This design was run with modified .lib files in place of the original ASAP7 PDK's. Gate delays, capacitances and power were changed (see the excerpt below), so these are not the results of the original ASAP7. The PDK's .lef, .gds and wire RC files are unchanged.

## src/rtl/led_trail_pwm.sv

```systemverilog
// led_trail_pwm: four-channel LED trail fader. A lit channel jumps to full brightness and then decays; each level is emitted as PWM. Define LED_TRAIL_GAMMA_EN to use a squared brightness curve.
// Latency: led_in -> lvl is 2 cycles; the new duty is used from the next PWM wrap, and led_out adds 1 more cycle.
// Backpressure: none; the block is free-running and samples led_in every cycle.
module led_trail_pwm #(
  parameter int PWM_BITS   = 8,
  parameter int DECAY_DIV  = 23438,
  parameter int DECAY_STEP = 8
) (
  input  logic       clk,
  input  logic       rst,
  input  logic [3:0] led_in,
  output logic [3:0] led_out
);

  localparam int                  PRE_W    = (DECAY_DIV > 1) ? $clog2(DECAY_DIV) : 1;
  localparam logic [PRE_W-1:0]    PRE_LAST = PRE_W'(DECAY_DIV - 1);
  localparam logic [PWM_BITS-1:0] LVL_MAX  = '1;
  localparam logic [PWM_BITS-1:0] STEP     = PWM_BITS'(DECAY_STEP);

  logic [3:0]          led_q;
  logic [PWM_BITS-1:0] pwm_cnt;
  logic [PRE_W-1:0]    prescaler;
  logic                decay_tick;
  logic                pwm_wrap;
  logic [PWM_BITS-1:0] lvl  [4];
  logic [PWM_BITS-1:0] duty [4];

  // Saturating decrement: the level must never wrap back to a bright value.
  function automatic logic [PWM_BITS-1:0] lvl_dec(input logic [PWM_BITS-1:0] l);
    return (l > STEP) ? (l - STEP) : '0;
  endfunction

  function automatic logic [PWM_BITS-1:0] shape(input logic [PWM_BITS-1:0] l);
`ifdef LED_TRAIL_GAMMA_EN
    logic [2*PWM_BITS-1:0] prod;
    prod = {{PWM_BITS{1'b0}}, l} * {{PWM_BITS{1'b0}}, l};
    return prod[2*PWM_BITS-1:PWM_BITS];
`else
    return l;
`endif
  endfunction

  assign decay_tick = (prescaler == PRE_LAST);
  assign pwm_wrap   = (pwm_cnt == LVL_MAX);

  always_ff @(posedge clk) begin
    if (rst) begin
      led_q     <= '0;
      pwm_cnt   <= '0;
      prescaler <= '0;
    end else begin
      led_q     <= led_in;
      pwm_cnt   <= pwm_cnt + 1'b1;
      prescaler <= decay_tick ? '0 : prescaler + 1'b1;
    end
  end

  // Load outranks decay; duty is only resampled at the period boundary so no partial pulses appear.
  always_ff @(posedge clk) begin
    for (int i = 0; i < 4; i++) begin
      if (rst) begin
        lvl[i]  <= '0;
        duty[i] <= '0;
      end else begin
        if (led_q[i]) begin
          lvl[i] <= LVL_MAX;
        end else if (decay_tick) begin
          lvl[i] <= lvl_dec(lvl[i]);
        end
        if (pwm_wrap) begin
          duty[i] <= shape(lvl[i]);
        end
      end
    end
  end

  always_ff @(posedge clk) begin
    for (int i = 0; i < 4; i++) begin
      if (rst) begin
        led_out[i] <= 1'b0;
      end else begin
        led_out[i] <= (pwm_cnt < duty[i]);
      end
    end
  end

endmodule
```

## config.mk

```make
export PLATFORM = asap7
export DESIGN_NAME = led_trail_pwm
export DESIGN_NICKNAME = d
export VERILOG_FILES = /design/src/rtl/led_trail_pwm.sv
export SDC_FILE = /design/constraint.sdc
export NUM_CORES = 1
export LEC_CHECK = 0
export ABC_AREA = 1
export ABC_CLOCK_PERIOD_IN_PS = 275
export BC_NLDM_LIB_FILES = /design/modified/asap7sc7p5t_AO_RVT_FF_nldm_211120.lib /design/modified/asap7sc7p5t_INVBUF_RVT_FF_nldm_220122.lib /design/modified/asap7sc7p5t_OA_RVT_FF_nldm_211120.lib /design/modified/asap7sc7p5t_SIMPLE_RVT_FF_nldm_211120.lib /design/modified/asap7sc7p5t_SEQ_RVT_FF_nldm_220123.lib
export BUFFER_PORTS_ARGS = -buffer_cell BUFx3_ASAP7_75t_R
export CAP_MARGIN = 20
export CORE_ASPECT_RATIO = 0.8
export CORE_UTILIZATION = 63
export CORNER = BC
export DETAILED_ROUTE_END_ITERATION = 8
export PLACE_DENSITY_LB_ADDON = 0.12
export SYNTH_ARGS = -nofsm -noshare
export SYNTH_HDL_FRONTEND = slang
export SYNTH_SLANG_ARGS = --single-unit
```

## constraint.sdc

```tcl
# times in ps, capacitances in fF
create_clock -name clk -period 275 [get_ports clk]
set_input_delay 55 -clock clk [delete_from_list [all_inputs] [get_ports clk]]
set_output_delay 55 -clock clk [all_outputs]
set_load 3 [all_outputs]
```

## asap7_excerpts/config.mk

```make
# Some lines of asap7/config.mk
# A value set with ?= is a default, which the design's own settings replace.
export DONT_USE_CELLS          = *x1p*_ASAP7* *xp*_ASAP7*
export DONT_USE_CELLS          += SDF* ICG*
export PLACE_DENSITY ?= 0.60
export MIN_ROUTING_LAYER       ?= M2
export MIN_CLK_ROUTING_LAYER   ?= M4
export MAX_ROUTING_LAYER       ?= M7
```

## asap7_excerpts/tech.lef

```lef
# Some lines of asap7/lef/asap7_tech_1x_201209.lef
LAYER M1
  TYPE ROUTING ;
  DIRECTION VERTICAL ;
  PITCH 0.036 ;
  WIDTH 0.018 ;
END M1
LAYER M2
  TYPE ROUTING ;
  DIRECTION HORIZONTAL ;
  WIDTH 0.018 ;
  PITCH 0.045 0.036 ;
END M2
LAYER M3
  TYPE ROUTING ;
  DIRECTION VERTICAL ;
  PITCH 0.036 ;
  WIDTH 0.018 ;
END M3
LAYER M4
  TYPE ROUTING ;
  DIRECTION HORIZONTAL ;
  PITCH 0.048 ;
  WIDTH 0.024 ;
END M4
LAYER M5
  TYPE ROUTING ;
  DIRECTION VERTICAL ;
  PITCH 0.048 ;
  WIDTH 0.024 ;
END M5
LAYER M6
  TYPE ROUTING ;
  DIRECTION HORIZONTAL ;
  PITCH 0.064 ;
  WIDTH 0.032 ;
END M6
LAYER M7
  TYPE ROUTING ;
  DIRECTION VERTICAL ;
  PITCH 0.064 ;
  WIDTH 0.032 ;
  TYPE ROUTING ;
  DIRECTION VERTICAL ;
END M7
# Some lines of asap7/lef/asap7sc7p5t_28_R_1x_220121a.lef
SITE asap7sc7p5t
  CLASS CORE ;
  SIZE 0.054 BY 0.270 ;
END asap7sc7p5t
```

## asap7_excerpts/setRC.tcl

```tcl
# Some lines of asap7/setRC.tcl
# kohm/um and fF/um, for estimates until the routed wires are extracted.
set_layer_rc -layer M2 -resistance 4.62311E-02 -capacitance 1.84542E-01
set_layer_rc -layer M3 -resistance 3.63251E-02 -capacitance 1.53955E-01
set_layer_rc -layer M4 -resistance 2.03083E-02 -capacitance 1.89434E-01
set_layer_rc -layer M5 -resistance 1.93005E-02 -capacitance 1.71593E-01
set_layer_rc -layer M6 -resistance 1.18619E-02 -capacitance 1.76146E-01
set_layer_rc -layer M7 -resistance 1.25311E-02 -capacitance 1.47030E-01
set_wire_rc -signal -resistance 3.23151E-02 -capacitance 1.73323E-01
set_wire_rc -clock -resistance 5.13971E-02 -capacitance 1.44549E-01
```

## asap7_excerpts/modified/cells.lib

```liberty
/* Modified .lib (not the original ASAP7 values) */
/* Excerpt of the modified library that the flow read. Cells: for some kinds of gate, the type with
   the most total area after synthesis (run 1). Some cells of the worst setup path after synthesis
   (run 1) are included. Some of that path's arcs have their delay table, with only the index points
   near the path's slews and loads. Of an arc's conditions, only those that set its delay on the
   path are kept. The other tables are samples, cut to their first index points. Units and nominal
   conditions, the same in each file, are given once. Other cells, attributes and tables are
   omitted. */
/* /design/modified/asap7sc7p5t_AO_RVT_FF_nldm_211120.lib (modified) */
library (asap7sc7p5t_AO_RVT_FF_nldm_211120) {
  delay_model : table_lookup;
  capacitive_load_unit (1,ff);
  leakage_power_unit : "1pW";
  time_unit : "1ps";
  voltage_unit : "1V";
  nom_voltage : 0.77;
  lu_table_template (delay_template_7x7_x1) {
    variable_1 : input_net_transition;
    variable_2 : total_output_net_capacitance;
  }
  power_lut_template (power_template_7x7_x1) {
    variable_1 : input_transition_time;
    variable_2 : total_output_net_capacitance;
  }
  cell (AO21x2_ASAP7_75t_R) {
    area : 0.10206;
    pin (Y) {
      direction : output;
      function : "(A1 * A2) + (B)";
      timing () {
        related_pin : "B";
        timing_sense : positive_unate;
        timing_type : combinational;
        when : "(!A1 * A2)";
        cell_fall (delay_template_7x7_x1) {
          index_1 ("10, 20, 40");
          index_2 ("2.88, 5.76");
          values ( \
            "22.0156, 26.1826", \
            "24.2701, 28.428", \
            "28.1866, 32.3924" \
          );
        }
      }
    }
    pin (A1) {
      direction : input;
      capacitance : 0.724973;
    }
    pin (A2) {
      direction : input;
      capacitance : 0.743603;
    }
    pin (B) {
      direction : input;
      capacitance : 0.743899;
    }
  }
  cell (AOI211x1_ASAP7_75t_R) {
    area : 0.17496;
    leakage_power () {
      value : 79.0518;
    }
    pin (Y) {
      direction : output;
      function : "(!A1 * !B * !C) + (!A2 * !B * !C)";
      internal_power () {
        related_pin : "C";
        when : "(!A1 * !A2 * !B)";
        rise_power (power_template_7x7_x1) {
          index_1 ("5, 10, 20");
          index_2 ("0.72, 1.44");
          values ( \
            "0.329225, 0.334966", \
            "0.321882, 0.32578", \
            "0.320408, 0.322132" \
          );
        }
      }
    }
    pin (A1) {
      direction : input;
      capacitance : 1.07145;
    }
    pin (A2) {
      direction : input;
      capacitance : 1.16649;
    }
    pin (B) {
      direction : input;
      capacitance : 1.14084;
    }
    pin (C) {
      direction : input;
      capacitance : 1.23983;
    }
  }
}
/* /design/modified/asap7sc7p5t_INVBUF_RVT_FF_nldm_220122.lib (modified) */
library (asap7sc7p5t_INVBUF_RVT_FF_nldm_211120) {
  lu_table_template (delay_template_7x7_x1) {
    variable_1 : input_net_transition;
    variable_2 : total_output_net_capacitance;
  }
  cell (BUFx2_ASAP7_75t_R) {
    area : 0.0729;
    leakage_power () {
      value : 153.082;
    }
    pin (Y) {
      direction : output;
      function : "A";
    }
    pin (A) {
      direction : input;
      capacitance : 0.69245;
    }
  }
  cell (BUFx6f_ASAP7_75t_R) {
    area : 0.1458;
    pin (Y) {
      direction : output;
      function : "A";
      timing () {
        related_pin : "A";
        timing_sense : positive_unate;
        timing_type : combinational;
        cell_fall (delay_template_7x7_x1) {
          index_1 ("10, 20");
          index_2 ("5.76, 11.52");
          values ( \
            "16.4825, 19.5195", \
            "19.8932, 22.8745" \
          );
        }
      }
    }
    pin (A) {
      direction : input;
      capacitance : 1.59979;
    }
  }
  cell (INVx1_ASAP7_75t_R) {
    area : 0.04374;
    leakage_power () {
      value : 44.6842;
    }
    pin (Y) {
      direction : output;
      function : "!A";
    }
    pin (A) {
      direction : input;
      capacitance : 1.01874;
    }
  }
  cell (INVx4_ASAP7_75t_R) {
    area : 0.08748;
    pin (Y) {
      direction : output;
      function : "!A";
      timing () {
        related_pin : "A";
        timing_sense : negative_unate;
        timing_type : combinational;
        cell_fall (delay_template_7x7_x1) {
          index_1 ("20, 40, 80");
          index_2 ("5.76, 11.52");
          values ( \
            "9.64605, 13.8515", \
            "12.3416, 17.9539", \
            "15.5733, 23.0007" \
          );
        }
      }
    }
    pin (A) {
      direction : input;
      capacitance : 3.86402;
    }
  }
}
/* /design/modified/asap7sc7p5t_OA_RVT_FF_nldm_211120.lib (modified) */
library (asap7sc7p5t_OA_RVT_FF_nldm_211120) {
  lu_table_template (delay_template_7x7_x1) {
    variable_1 : input_net_transition;
    variable_2 : total_output_net_capacitance;
  }
  cell (OAI21x1_ASAP7_75t_R) {
    area : 0.11664;
    leakage_power () {
      value : 152.014;
    }
    pin (Y) {
      direction : output;
      function : "(!A1 * !A2) + (!B)";
      timing () {
        related_pin : "A1";
        timing_sense : negative_unate;
        timing_type : combinational;
        cell_rise (delay_template_7x7_x1) {
          index_1 ("5, 10");
          index_2 ("0.72, 1.44");
          values ( \
            "9.91133, 12.4021", \
            "11.8684, 14.32" \
          );
        }
      }
    }
    pin (A1) {
      direction : input;
      capacitance : 1.62337;
    }
    pin (A2) {
      direction : input;
      capacitance : 1.41339;
    }
    pin (B) {
      direction : input;
      capacitance : 1.80635;
    }
  }
}
/* /design/modified/asap7sc7p5t_SIMPLE_RVT_FF_nldm_211120.lib (modified) */
library (asap7sc7p5t_SIMPLE_RVT_FF_nldm_250407) {
  lu_table_template (delay_template_7x7) {
    variable_1 : input_net_transition;
    variable_2 : total_output_net_capacitance;
  }
  power_lut_template (power_template_7x7) {
    variable_1 : input_transition_time;
    variable_2 : total_output_net_capacitance;
  }
  cell (AND2x2_ASAP7_75t_R) {
    area : 0.08748;
    cell_leakage_power : 110.581;
    leakage_power () {
      value : 110.581;
    }
    pin (Y) {
      direction : output;
      function : "(A * B)";
    }
    pin (A) {
      direction : input;
      capacitance : 0.576838;
    }
    pin (B) {
      direction : input;
      capacitance : 0.588551;
    }
  }
  cell (AND4x1_ASAP7_75t_R) {
    area : 0.10206;
    pin (Y) {
      direction : output;
      function : "(A * B * C * D)";
      timing () {
        related_pin : "D";
        timing_sense : positive_unate;
        timing_type : combinational;
        cell_fall (delay_template_7x7) {
          index_1 ("20, 40");
          index_2 ("0.72, 1.44, 2.88, 5.76");
          values ( \
            "19.0387, 21.3292, 25.4171, 33.1998", \
            "23.9701, 26.3557, 30.5327, 38.341" \
          );
        }
      }
    }
    pin (A) {
      direction : input;
      capacitance : 0.670742;
    }
    pin (B) {
      direction : input;
      capacitance : 0.626136;
    }
    pin (C) {
      direction : input;
      capacitance : 0.624353;
    }
    pin (D) {
      direction : input;
      capacitance : 0.642657;
    }
  }
  cell (NAND2x1_ASAP7_75t_R) {
    area : 0.08748;
    cell_leakage_power : 71.5623;
    leakage_power () {
      value : 71.5623;
    }
    pin (Y) {
      direction : output;
      function : "(!A) + (!B)";
      timing () {
        related_pin : "A";
        timing_sense : negative_unate;
        timing_type : combinational;
        cell_rise (delay_template_7x7) {
          index_1 ("5, 10, 20");
          index_2 ("0.72, 1.44, 2.88");
          values ( \
            "13.1058, 16.4897, 23.0673", \
            "15.8758, 19.2799, 25.9023", \
            "20.7774, 24.8276, 31.7112" \
          );
        }
      }
    }
    pin (A) {
      direction : input;
      capacitance : 1.52136;
    }
    pin (B) {
      direction : input;
      capacitance : 1.52358;
    }
  }
  cell (NOR2x1_ASAP7_75t_R) {
    area : 0.08748;
    cell_leakage_power : 77.5252;
    leakage_power () {
      value : 77.5252;
    }
    pin (Y) {
      direction : output;
      function : "(!A * !B)";
    }
    pin (A) {
      direction : input;
      capacitance : 1.56879;
    }
    pin (B) {
      direction : input;
      capacitance : 1.59003;
    }
  }
  cell (NOR2x2_ASAP7_75t_R) {
    area : 0.1458;
    pin (Y) {
      direction : output;
      function : "(!A * !B)";
      timing () {
        related_pin : "B";
        timing_sense : negative_unate;
        timing_type : combinational;
        cell_rise (delay_template_7x7) {
          index_1 ("5, 10, 20");
          index_2 ("1.44, 2.88, 5.76");
          values ( \
            "8.28262, 10.9745, 16.1534", \
            "10.1733, 13.0281, 18.2296", \
            "12.5902, 16.3718, 22.4944" \
          );
        }
      }
    }
    pin (A) {
      direction : input;
      capacitance : 3.03597;
    }
    pin (B) {
      direction : input;
      capacitance : 3.20628;
    }
  }
  cell (OR4x1_ASAP7_75t_R) {
    area : 0.10206;
    cell_leakage_power : 119.508;
    leakage_power () {
      value : 119.508;
    }
    pin (Y) {
      direction : output;
      function : "(A) + (B) + (C) + (D)";
      timing () {
        related_pin : "A";
        timing_sense : positive_unate;
        timing_type : combinational;
        cell_rise (delay_template_7x7) {
          index_1 ("5, 10");
          index_2 ("0.72, 1.44, 2.88");
          values ( \
            "9.86772, 11.9051, 15.7262", \
            "11.2776, 13.3175, 17.1497" \
          );
        }
      }
      internal_power () {
        related_pin : "D";
        rise_power (power_template_7x7) {
          index_1 ("5, 10");
          index_2 ("0.72, 1.44");
          values ( \
            "0.374746, 0.386947", \
            "0.3715, 0.383903" \
          );
        }
      }
    }
    pin (A) {
      direction : input;
      capacitance : 0.801455;
    }
    pin (B) {
      direction : input;
      capacitance : 0.748647;
    }
    pin (C) {
      direction : input;
      capacitance : 0.747047;
    }
    pin (D) {
      direction : input;
      capacitance : 0.76914;
    }
  }
  cell (XOR2x2_ASAP7_75t_R) {
    area : 0.16038;
    cell_leakage_power : 239.734;
    leakage_power () {
      value : 239.734;
    }
    pin (Y) {
      direction : output;
      function : "(A * !B) + (!A * B)";
      timing () {
        related_pin : "A";
        timing_sense : non_unate;
        timing_type : combinational;
        cell_rise (delay_template_7x7) {
          index_1 ("5, 10, 20");
          index_2 ("1.44, 2.88, 5.76");
          values ( \
            "35.4411, 39.4075, 46.1596", \
            "37.6923, 41.6651, 48.4159", \
            "41.6076, 45.5837, 52.3387" \
          );
        }
      }
    }
    pin (A) {
      direction : input;
      capacitance : 1.11533;
    }
    pin (B) {
      direction : input;
      capacitance : 1.21155;
    }
  }
}
/* /design/modified/asap7sc7p5t_SEQ_RVT_FF_nldm_220123.lib (modified) */
library (asap7sc7p5t_SEQ_RVT_FF_nldm_220123) {
  lu_table_template (delay_template_7x7) {
    variable_1 : input_net_transition;
    variable_2 : total_output_net_capacitance;
  }
  power_lut_template (passive_power_template_7x1) {
    variable_1 : input_transition_time;
  }
  cell (DFFHQNx1_ASAP7_75t_R) {
    area : 0.2916;
    leakage_power () {
      value : 147.684;
    }
    pin (QN) {
      direction : output;
      function : "IQN";
      timing () {
        related_pin : "CLK";
        timing_sense : non_unate;
        timing_type : rising_edge;
        cell_rise (delay_template_7x7) {
          index_1 ("5, 10");
          index_2 ("5.76, 11.52");
          values ( \
            "68.6938, 89.9184", \
            "70.7684, 92.0103" \
          );
        }
      }
    }
    pin (CLK) {
      direction : input;
      capacitance : 0.52201;
      internal_power () {
        when : "(!D * !QN)";
        fall_power (passive_power_template_7x1) {
          index_1 ("5, 10");
          values ( \
            "1.1387, 1.12951" \
          );
        }
      }
    }
    pin (D) {
      direction : input;
      capacitance : 0.62135;
    }
    ff (IQN,IQNN) {
      clocked_on : "CLK";
      next_state : "!D";
    }
  }
}
```

Results with the modified .lib:
Cells and area after synthesis (run 1), for the excerpt's cell types

Instances and area:

| cell type        | count | total area (µm²) |
|---|---|---|
| DFFHQNx1         | 79    | 23.036 |
| AOI211x1         | 31    | 5.424 |
| OR4x1            | 39    | 3.980 |
| INVx1            | 82    | 3.587 |
| XOR2x2           | 18    | 2.887 |
| AND2x2           | 29    | 2.537 |
| OAI21x1          | 21    | 2.449 |
| NAND2x1          | 22    | 1.925 |
| NOR2x1           | 16    | 1.400 |
| BUFx2            | 16    | 1.166 |
| BUFx6f           | 3     | 0.437 |
| NOR2x2           | 3     | 0.437 |
| INVx4            | 2     | 0.175 |
| AND4x1           | 1     | 0.102 |
| AO21x2           | 1     | 0.102 |
| other types (17) | 148   | 15.542 |
| all cells        | 511   | 65.187 |

Worst setup path after synthesis (run 1), arc by arc

No wires, ideal clock.

Kind: reg-to-reg
Launch clock arrival: 0.0 ps

Arcs:

| cell type | timing arc | transitions  | input slew (ps) | fanout | load (fF) | arc delay (ps) |
|---|---|---|---|---|---|---|
| DFFHQNx1  | CLK to QN  | rise to rise | 0.0             | 5      | 6.10      | 67.9 |
| NOR2x1    | B to Y     | rise to fall | 58.4            | 2      | 1.65      | 23.6 |
| AND4x1    | D to Y     | fall to fall | 28.0            | 1      | 1.60      | 23.8 |
| BUFx6f    | A to Y     | fall to fall | 12.3            | 10     | 11.02     | 20.0 |
| AOI21x1   | A2 to Y    | fall to rise | 14.1            | 10     | 11.38     | 37.4 |
| INVx4     | A to Y     | rise to fall | 71.2            | 7      | 8.74      | 18.5 |
| AO21x2    | B to Y     | fall to fall | 24.3            | 1      | 3.20      | 25.6 |
| NOR2x2    | B to Y     | fall to rise | 13.1            | 1      | 0.62      | 9.1 |

Arrival: 225.8 ps
Required time: 256.0 ps
Setup slack: 30.2 ps

Results with the modified .lib:
==> results of run 1 <==
[layer usage]
metal / wire length [um] / GRT usage [%] / up-vias / part of all wire [%]
M2: 463 / 22.7 / 2350 / 44
M1: - / - / 1745 / -
M5: 15 / 1.74 / 0 / 1.4
M3: 512 / 18.1 / 157 / 49
M6: 0 / 0 / 0 / 0
M4: 63 / 2.37 / 18 / 6.0
M7: 0 / 0 / - / 0
[worst max path at each step]
stage                               end  cells past startpoint  slack, ps
6_report            lvl[1][4]$_DFFE_PP_                      5         20
5_1_grt             lvl[1][7]$_DFFE_PP_                      5         13
4_1_cts             lvl[1][4]$_DFFE_PP_                      5         22
3_5_place_dp   duty[0][5]$_SDFFCE_PN0P_                      6         28
3_3_place_gp   duty[0][5]$_SDFFCE_PN0P_                      6         31
2_1_floorplan   prescaler[7]$_SDFF_PP0_                      7         30
[cells in the final DEF, fill, tap and decap left out, drive strengths merged]
| cell type | netlist | layout |
|---|---|---|
| NOR2 | 19 | 19 |
| OR4 | 40 | 40 |
| OR3 | 1 | 1 |
| NAND2 | 23 | 23 |
| AND4 | 2 | 2 |
| OA22 | 4 | 4 |
| INV | 86 | 91 |
| OAI21 | 21 | 21 |
| BUF | 26 | 35 |
| OR5 | 3 | 3 |
| DFFHQN | 79 | 79 |
| AND3 | 20 | 20 |
| XOR2 | 18 | 18 |
| AOI211 | 31 | 31 |
| AOI21 | 41 | 41 |
| OA21 | 6 | 6 |
| AND2 | 29 | 29 |
| OA211 | 2 | 2 |
| AO21 | 17 | 17 |
| AO221 | 6 | 6 |
| AO31 | 2 | 2 |
| OR2 | 31 | 31 |
| AOI22 | 4 | 4 |
[logic make-up after synthesis]
| group | count (synthesis) | share of synthesized area [%] |
|---|---|---|
| AND/OR/NAND/NOR | 168 | 24.0 |
| AO/OA/AOI/OAI | 134 | 26.9 |
| buffers and inverters | 112 | 9.35 |
| flip-flops | 79 | 35.3 |
| XOR/XNOR | 18 | 4.43 |
[cells in the mapped netlist]
library cell  count  area [sq um]
INVx4             2         0.175
BUFx3             7         0.612
AOI21x1          41          4.78
AND4x2            1         0.117
DFFHQNx1         79          23.0
NAND2x1          22          1.92
AOI22x1           4         0.583
AO221x1           6         0.875
OR4x2             1         0.117
AND3x1           20          1.75
AND2x2           29          2.54
OAI21x1          21          2.45
NOR2x2            3         0.437
INVx2             2         0.117
OR3x1             1        0.0875
BUFx2            16          1.17
OR4x1            39          3.98
XOR2x2           18          2.89
AO21x1           16          1.40
OR5x1             3         0.350
AO21x2            1         0.102
NAND2x2           1         0.146
OA211x2           2         0.233
NOR2x1           16          1.40
AND4x1            1         0.102
OA22x2            4         0.583
AO31x2            2         0.467
INVx1            82          3.59
AOI211x1         31          5.42
BUFx6f            3         0.437
OR2x2            31          2.71
OA21x2            6         0.612
[where the power goes]
| part | switching [mW] | total [mW] | internal (mW) |
|---|---|---|---|
| clock network | 0.164 | 0.317 | 0.153 |
| logic | 0.0637 | 0.126 | 0.0624 |
| registers | 0.0210 | 0.714 | 0.693 |
| total | 0.248 | 1.16 | 0.909 |
[through the flow]
| step | hold slack, ps | setup WS, ps | power (mW) | instances |
|---|---|---|---|---|
| 4_1_cts | 6.74 | 22.2 | 1.16 | 591 |
| 2_1_floorplan | 51.2 | 30.2 | 0.855 | 511 |
| 3_3_place_gp | 53.1 | 30.8 | 0.866 | 575 |
| 6_report | 7.39 | 20.4 | 1.16 | 591 |
| 3_5_place_dp | 53.1 | 27.9 | 0.867 | 575 |
| 5_1_grt | 4.72 | 12.9 | 1.18 | 591 |
[final cells by class]
cell class	instances	area share, %
sequential	79	33.6
inverter	86	5.66
timing repair buffer	24	3.15
clock inverter	5	0.468
clock buffer	11	1.66
tap	66	2.81
multi-input combinational	320	52.6
[critical path, cell delays in order, from the launching register on]
cell      delay [ps]
DFFHQNx1          69
NOR2x1            24
INVx1             20
OR4x1             49
OR4x1             53
OAI21x1           19
[state kept, by name (all words and copies together) (netlist names)]
register,count
lvl,24
pwm_cnt,8
duty,24
led_out,4
led_q,4
prescaler,15
==> qor.yml, run 1 <==
status:
  status: "finished clean"
placement:
  dp_hpwl_um: 771
  dp_area_sq_um: 67.1
  io_buffers: 9
  place_congestion: 0.567
worst_hold_path:
  hold_path.startpoint: "led_in[1]"
  min_delay_path_depth: 2
  worst_hold_path_type: "in -> reg"
  hold-path-endpoint: "led_q[1]$_SDFF_PP0_"
detailed_routing:
  routed_wl_um: 1050
  drtPass1Iterations: 4
  vias: 4270
  detail_route.wl_per_cell_um: 1.78
  detail_route.drc_violations: 0
  final_antenna_net_count: 0
  drt_first_iter_violations: 83
  via_per_inst: 7.23
global_routing:
  globalRouteTotalUtil_pct: 9.22
  grt_first_pass_wirelength_um: 1810
  grt_overflow: 0
  number_of_global_route_vias_before_repair: 3965
  largest_net_degree_at_the_start_of_global_routing: 32
layout:
  final_net_count: 526
  final_layout_size_suffix_gt1_share_pct: 27.0
  multiInputGateArea_sq_um: 36.1
  sequential_cell_area_sq_um: 23.0
  num-fill-cells: 543
  syn2layout_area_growth_pct: 5.10
  postLayoutCoreUtil_pct: 67.8
  antennaDiodeCount: 0
  post-route-cell-area_sq_um: 68.5
critical_path:
  rrSetupSlack_ps: 20
  critPathLaunchType: "register"
  worst_r2r_path_depth: 5
  worstSetupEndpointType: "register"
  worst-setup-path-type: "reg -> reg"
  worst-path-max-fanout: 9
  timing.critical_path.arrival_ps: 293
  worst-endpoint-required_ps: 313
  crit_path_start: "prescaler[2]$_SDFF_PP0_"
  r2r_end: "lvl[1][4]$_DFFE_PP_"
  rr_startpoint: "prescaler[2]$_SDFF_PP0_"
logic_synthesis:
  synth-seq-cells: 79
  synth_fp_nets: 517
  postSynthCellCount: 511
  cell_area_after_synthesis_sq_um: 65.2
  yosysUniqueCellTypes: 32
  synthesis.area_per_instance_sq_um: 0.128
  synth_sequential_area_ratio_pct: 35.3
  ys_warn_count: 1
floorplan:
  die_width_um: 13.4
  fp.dieArea_sq_um: 148
  core_sq_um: 101
  row_count: 33
  starting_utilization_of_the_core_area_pct: 64.5
  ios: 10
  die_height_um: 11.1
sta:
  worst_slew_pin_tran_ps: 103
  finalHoldViolations: 0
  skew_ps: 3.55
  totalNegativeSetupSlack_ps: 0
  timing.fmax_mhz: 3930
  layout_min_cycle_time_ps: 255
  final-max-slew-violation-count: 0
  setup_viol_count_final: 0
  slew-limit-headroom_pct: 68.0
  grt_setup_unrepaired: "false"
  period_share_pct: 92.6
clock_network:
  root_buffer: "BUFx4"
  path_clk_slew_ps: 21
  htreeDepth: 3
  clockBufferDepth: 2
  tritoncts.num_buffers: 9
  post_cts_setup_buffers: 0
  count_of_hold_fix_buffers_inserted_at_cts: 0
  clock_sink_count: 79
  cts_resized: 0
  clkLatencyLatePin_ps: 55
  tritoncts_clock_tree: "built"
run:
  cap_violations: 0
power:
  worst_ir_drop_vdd_mv: 4.68
  pwr_density_cell_nw_per_um2: 16900
  total_leakage_power_nw: 57.8
Power figures use the tool's default switching activity.
==> run 2, diff against run 1 <==
--- a/config.mk
+++ b/config.mk
@@ -10,11 +10,11 @@
 export BC_NLDM_LIB_FILES = /design/modified/asap7sc7p5t_AO_RVT_FF_nldm_211120.lib /design/modified/asap7sc7p5t_INVBUF_RVT_FF_nldm_220122.lib /design/modified/asap7sc7p5t_OA_RVT_FF_nldm_211120.lib /design/modified/asap7sc7p5t_SIMPLE_RVT_FF_nldm_211120.lib /design/modified/asap7sc7p5t_SEQ_RVT_FF_nldm_220123.lib
 export BUFFER_PORTS_ARGS = -buffer_cell BUFx3_ASAP7_75t_R
 export CAP_MARGIN = 20
-export CORE_ASPECT_RATIO = 0.8
 export CORE_UTILIZATION = 63
 export CORNER = BC
 export DETAILED_ROUTE_END_ITERATION = 8
 export PLACE_DENSITY_LB_ADDON = 0.12
+export REMOVE_ABC_BUFFERS = 1
 export SYNTH_ARGS = -nofsm -noshare
 export SYNTH_HDL_FRONTEND = slang
 export SYNTH_SLANG_ARGS = --single-unit
Results with the modified .lib:
==> run 2 against run 1 <==
Against the previous run: count of clock-buffer cells in the layout stayed put; global-route usage is 0.41 points lower; total power is 5.8% lower; via count is 2.7% lower; worst setup slack worse by 2.6 ps; clock power is 21% lower; sequential power hardly changed; fmax is 1.0% lower; critical endpoint is now prescaler[7]$_SDFF_PP0_.
==> qor.yml, run 2 (synthesis results as in run 1) <==
layout:
  antennaDiodeCount: 0  # unchanged
  final_layout_size_suffix_gt1_share_pct: 26.9  # was 27.0%
  final_net_count: 527  # was 526
  post-route-cell-area_sq_um: 68.5  # about the same
  finalNonFillerCells: 599  # was 591
  syn2layout_area_growth_pct: 5.03  # was 5.10%
  final_common_cell: "INVx1"  # unchanged
  postLayoutCoreUtil_pct: 67.9  # was 67.8%
  largest_registers: "duty: 24 flops, lvl: 24 flops, prescaler: 15 flops"  # unchanged
  most-common-layout-cells: "INVx1 (84), DFFHQNx1 (79), AOI21x1 (41)"  # was INVx1 (83), DFFHQNx1 (79), AOI21x1 (41)
clock_network:
  clock_sink_count: 79  # unchanged
  htreeDepth: 3  # unchanged
  tritoncts_clock_tree: "built"  # unchanged
  post_cts_setup_buffers: 0  # unchanged
  clkLatencyLatePin_ps: 55  # about the same
  cts_resized: 0  # unchanged
  clockBufferDepth: 2  # unchanged
  count_of_hold_fix_buffers_inserted_at_cts: 0  # unchanged
  path_clk_slew_ps: 32  # was 21 ps
  tritoncts.num_buffers: 9  # unchanged
  root_buffer: "BUFx2"  # was BUFx4
global_routing:
  grt_first_pass_wirelength_um: 1750  # was 1810 um
  grt_overflow: 0  # unchanged
  globalRouteTotalUtil_pct: 8.81  # was 9.22%
  number_of_global_route_vias_before_repair: 3980  # was 3965
  largest_net_degree_at_the_start_of_global_routing: 32  # unchanged
power:
  power_frac_seq_pct: 65.7  # was 61.7%
  power.net_switching_uw: 237  # was 248 uW
  cellInternalPower_uw: 853  # was 909 uW
  pwr_density_cell_nw_per_um2: 15900  # was 16900 nW/um^2
  clock_power_share_pct: 23.1  # was 27.4%
  total_leakage_power_nw: 57.7  # was 57.8 nW
  netSwitchingFraction_pct: 21.7  # was 21.5%
  post-layout-total-power_mw: 1.09  # was 1.16 mW
  pwr-share-comb_pct: 11.3  # was 10.9%
  worst_ir_drop_vdd_mv: 6.06  # was 4.68 mV
sta:
  finalHoldWorstSlack_ps: 5.23  # was 7.39 ps
  final-max-slew-violation-count: 0  # unchanged
  grt_setup_unrepaired: "false"  # unchanged
  layout_min_cycle_time_ps: 257  # was 255 ps
  worst_slew_pin_tran_ps: 106  # was 103 ps
  final_critical_path_setup_slack_ps: 17.7  # was 20.4 ps
  finalHoldViolations: 0  # unchanged
  setup_viol_count_final: 0  # unchanged
  period_share_pct: 93.6  # was 92.6%
  skew_ps: 4.63  # was 3.55 ps
  slew-limit-headroom_pct: 66.7  # was 68.0%
  timing.fmax_mhz: 3890  # was 3930 MHz
  totalNegativeSetupSlack_ps: 0  # unchanged
detailed_routing:
  detail_route.wl_per_cell_um: 1.68  # was 1.78 um
  vias: 4153  # was 4270
  detail_route.drc_violations: 0  # unchanged
  final_antenna_net_count: 0  # unchanged
  drtPass1Iterations: 4  # unchanged
  routed_wl_um: 1010  # was 1050 um
  drt_first_iter_violations: 89  # was 83
  via_per_inst: 6.93  # was 7.23
placement:
  place_congestion: 0.544  # was 0.567
  place_worst_setup_slack_ps: 19.2  # was 27.9 ps
  dpl.cell_count: 584  # was 575
  dp_hpwl_um: 760  # was 771 um
  dp_area_sq_um: 67.4  # was 67.1 sq um
  io_buffers: 9  # unchanged
floorplan:
  die_width_um: 12.2  # was 13.4 um
  row_count: 37  # was 33
  starting_utilization_of_the_core_area_pct: 64.6  # was 64.5%
  core_sq_um: 101  # about the same
  die_height_um: 12.2  # was 11.1 um
  ios: 10  # unchanged
  fp.dieArea_sq_um: 148  # about the same
critical_path:
  worst_r2r_path_depth: 6  # was 5
  worst-setup-path-type: "reg -> reg"  # unchanged
  critPathLaunchType: "register"  # unchanged
  worst-path-max-fanout: 10  # was 9
  timing.critical_path.arrival_ps: 299  # was 293 ps
  rr_startpoint: "prescaler[8]$_SDFF_PP0_"  # was prescaler[2]$_SDFF_PP0_
  worstSetupEndpointType: "register"  # unchanged
  critPathCapture: "prescaler[7]$_SDFF_PP0_"  # was lvl[1][4]$_DFFE_PP_
  worst-endpoint-required_ps: 317  # was 313 ps
  r2r_end: "prescaler[7]$_SDFF_PP0_"  # was lvl[1][4]$_DFFE_PP_
  rrSetupSlack_ps: 18  # was 20 ps
  crit_path_start: "prescaler[8]$_SDFF_PP0_"  # was prescaler[2]$_SDFF_PP0_
worst_hold_path:
  worst_hold_path_type: "in -> reg"  # unchanged
  min_delay_path_depth: 2  # unchanged
run:
  cap_violations: 0  # unchanged
status:
  status: "finished clean"  # unchanged
-- run 2: cell count changes in the layout (fill, tap and decap cells not counted) --
cell	before	now
BUFx2	1	10
BUFx4	9	0
INVx3	3	1
BUFx3	23	24
INVx1	83	84
-- run 2: worst min-delay path by stage --
stage,end,startpoint,slack (ps)
2_1_floorplan,lvl[2][1]$_SDFFCE_PN0P_,rst,47
3_3_place_gp,lvl[0][1]$_DFFE_PP_,lvl[0][1]$_DFFE_PP_,54
3_5_place_dp,lvl[0][1]$_DFFE_PP_,lvl[0][1]$_DFFE_PP_,54
4_1_cts,led_q[1]$_SDFF_PP0_,led_in[1],4
5_1_grt,led_q[2]$_SDFF_PP0_,led_in[2],1
6_report,led_q[1]$_SDFF_PP0_,led_in[1],5
-- run 2: routing by layer --
layer / global-route usage, % / routed length, um / vias up
M7: 0 / 0 / -
M6: 0 / 0 / 0
M5: 1.96 / 14 / 0
M4: 2.09 / 55 / 15
M3: 18.5 / 519 / 122
M2: 20.3 / 419 / 2270
M1: - / - / 1746
-- run 2: worst max-delay path: stages, from the launching register on --
cell and delay (ps):
DFFHQNx1 73, NOR2x2 32, AND4x2 34, AOI21x1 44
INVx4 20, AO21x2 27, NOR2x2 9
-- run 2: power groups by stage --
stage | Combinational [mW] | Sequential, mW | Clock, mW
after floorplan | 0.105 | 0.739 | 0
after global routing | 0.128 | 0.718 | 0.268
after global placement | 0.122 | 0.742 | 0
final | 0.123 | 0.716 | 0.251
after CTS | 0.123 | 0.716 | 0.254
after detailed placement | 0.123 | 0.742 | 0
-- run 2: cell type report --
type	instances	area, sq um
fill	553	32.4
inverter	86	3.88
sequential	79	23.0
clock buffer	11	0.875
multi-input combinational	320	36.1
clock inverter	4	0.219
tap	74	2.16
timing repair buffer	25	2.25
==> run 3, diff against run 2 <==
--- a/config.mk
+++ b/config.mk
@@ -13,7 +13,7 @@
 export CORE_UTILIZATION = 63
 export CORNER = BC
 export DETAILED_ROUTE_END_ITERATION = 8
-export PLACE_DENSITY_LB_ADDON = 0.12
+export PLACE_DENSITY = 0.82
 export REMOVE_ABC_BUFFERS = 1
 export SYNTH_ARGS = -nofsm -noshare
 export SYNTH_HDL_FRONTEND = slang
Results with the modified .lib:
==> run 3 against run 2 <==
Against the previous run: flip-flop and latch count stayed put; count of clock-buffer cells in the layout is 2 higher; register-to-register slack hardly changed; first-iteration DRC count is 28% higher; via count is 0.89% higher; final area is 0.28% lower; combinational power is 3% higher; critical path type unchanged; critical endpoint is now duty[2][4]$_SDFFCE_PN0P_.
==> qor.yml, run 3 (synthesis results as in run 1) <==
sta:
  layout_min_cycle_time_ps: 259  # was 257 ps
  skew_ps: 5.15  # was 4.63 ps
  totalNegativeSetupSlack_ps: 0  # unchanged
  slew-limit-headroom_pct: 68.9  # was 66.7%
  setup_viol_count_final: 0  # unchanged
  period_share_pct: 94.0  # was 93.6%
  worst_slew_pin_tran_ps: 99.6  # was 106 ps
  grt_setup_unrepaired: "false"  # unchanged
  final_critical_path_setup_slack_ps: 16.5  # was 17.7 ps
  finalHoldViolations: 0  # unchanged
  timing.fmax_mhz: 3870  # was 3890 MHz
  finalHoldWorstSlack_ps: 5.42  # was 5.23 ps
  final-max-slew-violation-count: 0  # unchanged
layout:
  largest_registers: "duty: 24 flops, lvl: 24 flops, prescaler: 15 flops"  # unchanged
  most-common-layout-cells: "INVx1 (83), DFFHQNx1 (79), AOI21x1 (41)"  # was INVx1 (84), DFFHQNx1 (79), AOI21x1 (41)
  postLayoutCoreUtil_pct: 67.7  # was 67.9%
  final_common_cell: "INVx1"  # unchanged
  final_net_count: 523  # was 527
  finalNonFillerCells: 596  # was 599
  num-fill-cells: 503  # was 553
  syn2layout_area_growth_pct: 4.74  # was 5.03%
  antennaDiodeCount: 0  # unchanged
  final_layout_size_suffix_gt1_share_pct: 26.6  # was 26.9%
placement:
  place_congestion: 0.517  # was 0.544
  dp_hpwl_um: 763  # was 760 um
  place_worst_setup_slack_ps: 16.4  # was 19.2 ps
  io_buffers: 9  # unchanged
  dpl.cell_count: 580  # was 584
floorplan:
  starting_utilization_of_the_core_area_pct: 64.6  # unchanged
  row_count: 37  # unchanged
  ios: 10  # unchanged
  fp.dieArea_sq_um: 148  # unchanged
  die_height_um: 12.2  # unchanged
  core_sq_um: 101  # unchanged
  die_width_um: 12.2  # unchanged
power:
  cellInternalPower_uw: 869  # was 853 uW
  pwr_density_cell_nw_per_um2: 16200  # was 15900 nW/um^2
  clock_power_share_pct: 23.9  # was 23.1%
  power.net_switching_uw: 237  # about the same
  worst_ir_drop_vdd_mv: 5.55  # was 6.06 mV
  power_frac_seq_pct: 64.7  # was 65.7%
  total_leakage_power_nw: 56.5  # was 57.7 nW
  pwr-share-comb_pct: 11.5  # was 11.3%
  netSwitchingFraction_pct: 21.4  # was 21.7%
clock_network:
  post_cts_setup_buffers: 0  # unchanged
  htreeDepth: 3  # unchanged
  clkLatencyLatePin_ps: 56  # was 55 ps
  tritoncts_clock_tree: "built"  # unchanged
  tritoncts.num_buffers: 9  # unchanged
  clockBufferDepth: 2  # unchanged
  clock_sink_count: 79  # unchanged
  count_of_hold_fix_buffers_inserted_at_cts: 0  # unchanged
  path_clk_slew_ps: 30  # was 32 ps
  cts_resized: 0  # unchanged
  root_buffer: "BUFx2"  # unchanged
detailed_routing:
  final_antenna_net_count: 0  # unchanged
  detail_route.wl_per_cell_um: 1.70  # was 1.68 um
  detail_route.drc_violations: 0  # unchanged
  vias: 4190  # was 4153
  via_per_inst: 7.03  # was 6.93
  m4WireLength_um: 57  # was 55 um
  m3RoutedLength_um: 539  # was 519 um
  drtPass1Iterations: 4  # unchanged
  drt_first_iter_violations: 114  # was 89
  route.layer.m2.wl_um: 400  # was 419 um
  routed_wl_um: 1020  # was 1010 um
critical_path:
  worst-endpoint-required_ps: 331  # was 317 ps
  critPathMaxStageDelay_ps: 68  # was 73 ps
  critical-path-slowest-cell: "DFFHQNx1"  # unchanged
  timing.critical_path.arrival_ps: 315  # was 299 ps
  worst-setup-path-type: "reg -> reg"  # unchanged
  worstSetupEndpointType: "register"  # unchanged
  path_cells: "OR4x1 -> OR4x1 -> BUFx3 -> INVx4 -> AOI211x1 -> OR2x2"  # was NOR2x2 -> AND4x2 -> AOI21x1 -> INVx4 -> AO21x2 -> NOR2x2
  critical_path.most_common_cell: "OR4x1"  # was NOR2x2
  worst-path-max-fanout: 27  # was 10
  critPathLaunchType: "register"  # unchanged
global_routing:
  globalRouteTotalUtil_pct: 8.98  # was 8.81%
  grt_first_pass_wirelength_um: 1780  # was 1750 um
  number_of_global_route_vias_before_repair: 3967  # was 3980
  largest_net_degree_at_the_start_of_global_routing: 35  # was 32
  grt_overflow: 0  # unchanged
run:
  cap_violations: 0  # unchanged
status:
  status: "finished clean"  # unchanged
worst_hold_path:
  worst_hold_path_type: "in -> reg"  # unchanged
run 3: cell count changes in the layout (fill, tap and decap cells not counted):
cell,delta
BUFx2,+2
BUFx3,-5
BUFx6f,+1
INVx1,-1
run 3: through the flow:
step	cell area (sq um)	total power, mW
after floorplan	63.0	0.844
after global placement	67.1	0.865
after detailed placement	67.1	0.867
after CTS	68.3	1.11
after global routing	68.3	1.13
final	68.3	1.11
run 3: path summary, 6_finish.rpt:
check                           cells past startpoint             startpoint                        to  slack (ps)
worst max-delay path                                6  pwm_cnt[0]$_SDFF_PP0_  duty[2][4]$_SDFFCE_PN0P_          16
worst min-delay path                                2              led_in[1]       led_q[1]$_SDFF_PP0_           5
worst max register to register                      6  pwm_cnt[0]$_SDFF_PP0_  duty[2][4]$_SDFFCE_PN0P_          16
worst min register to register                      1    lvl[0][1]$_DFFE_PP_       lvl[0][1]$_DFFE_PP_          57
run 3: power by group through the flow:
stage	clock network [mW]	registers [mW]	logic (mW)
5_1_grt	0.280	0.717	0.131
2_1_floorplan	0	0.739	0.105
3_5_place_dp	0	0.741	0.126
6_report	0.264	0.715	0.127
4_1_cts	0.265	0.715	0.126
3_3_place_gp	0	0.741	0.124
run 3: worst max-delay path, delay by kind of cell (launching register included):
kind / cells / cell delay [ps]
buffers and inverters: 2 / 75
DFF: 1 / 68
AOI/OAI and AO/OA: 1 / 20
and+or+nand+nor: 3 / 92
run 3: routing by layer:
layer	part of all wire (%)	GRT usage, %	vias to the layer above
M7	0	0	-
M4	5.6	2.14	18
M2	39	20.1	2267
M5	1.7	2.63	0
M6	0	0	0
M3	53	18.9	166
M1	-	-	1739
run 3: area by class of cell:
| type | instances | area, sq um | area share (%) |
|---|---|---|---|
| Clock buffer | 13 | 1.02 | 1.49 |
| Clock inverter | 3 | 0.175 | 0.256 |
| Inverter | 86 | 3.88 | 5.68 |
| Multi-Input combinational cell | 320 | 36.1 | 52.8 |
| Sequential cell | 79 | 23.0 | 33.7 |
| Tap cell | 74 | 2.16 | 3.16 |
| Timing Repair Buffer | 21 | 1.95 | 2.86 |
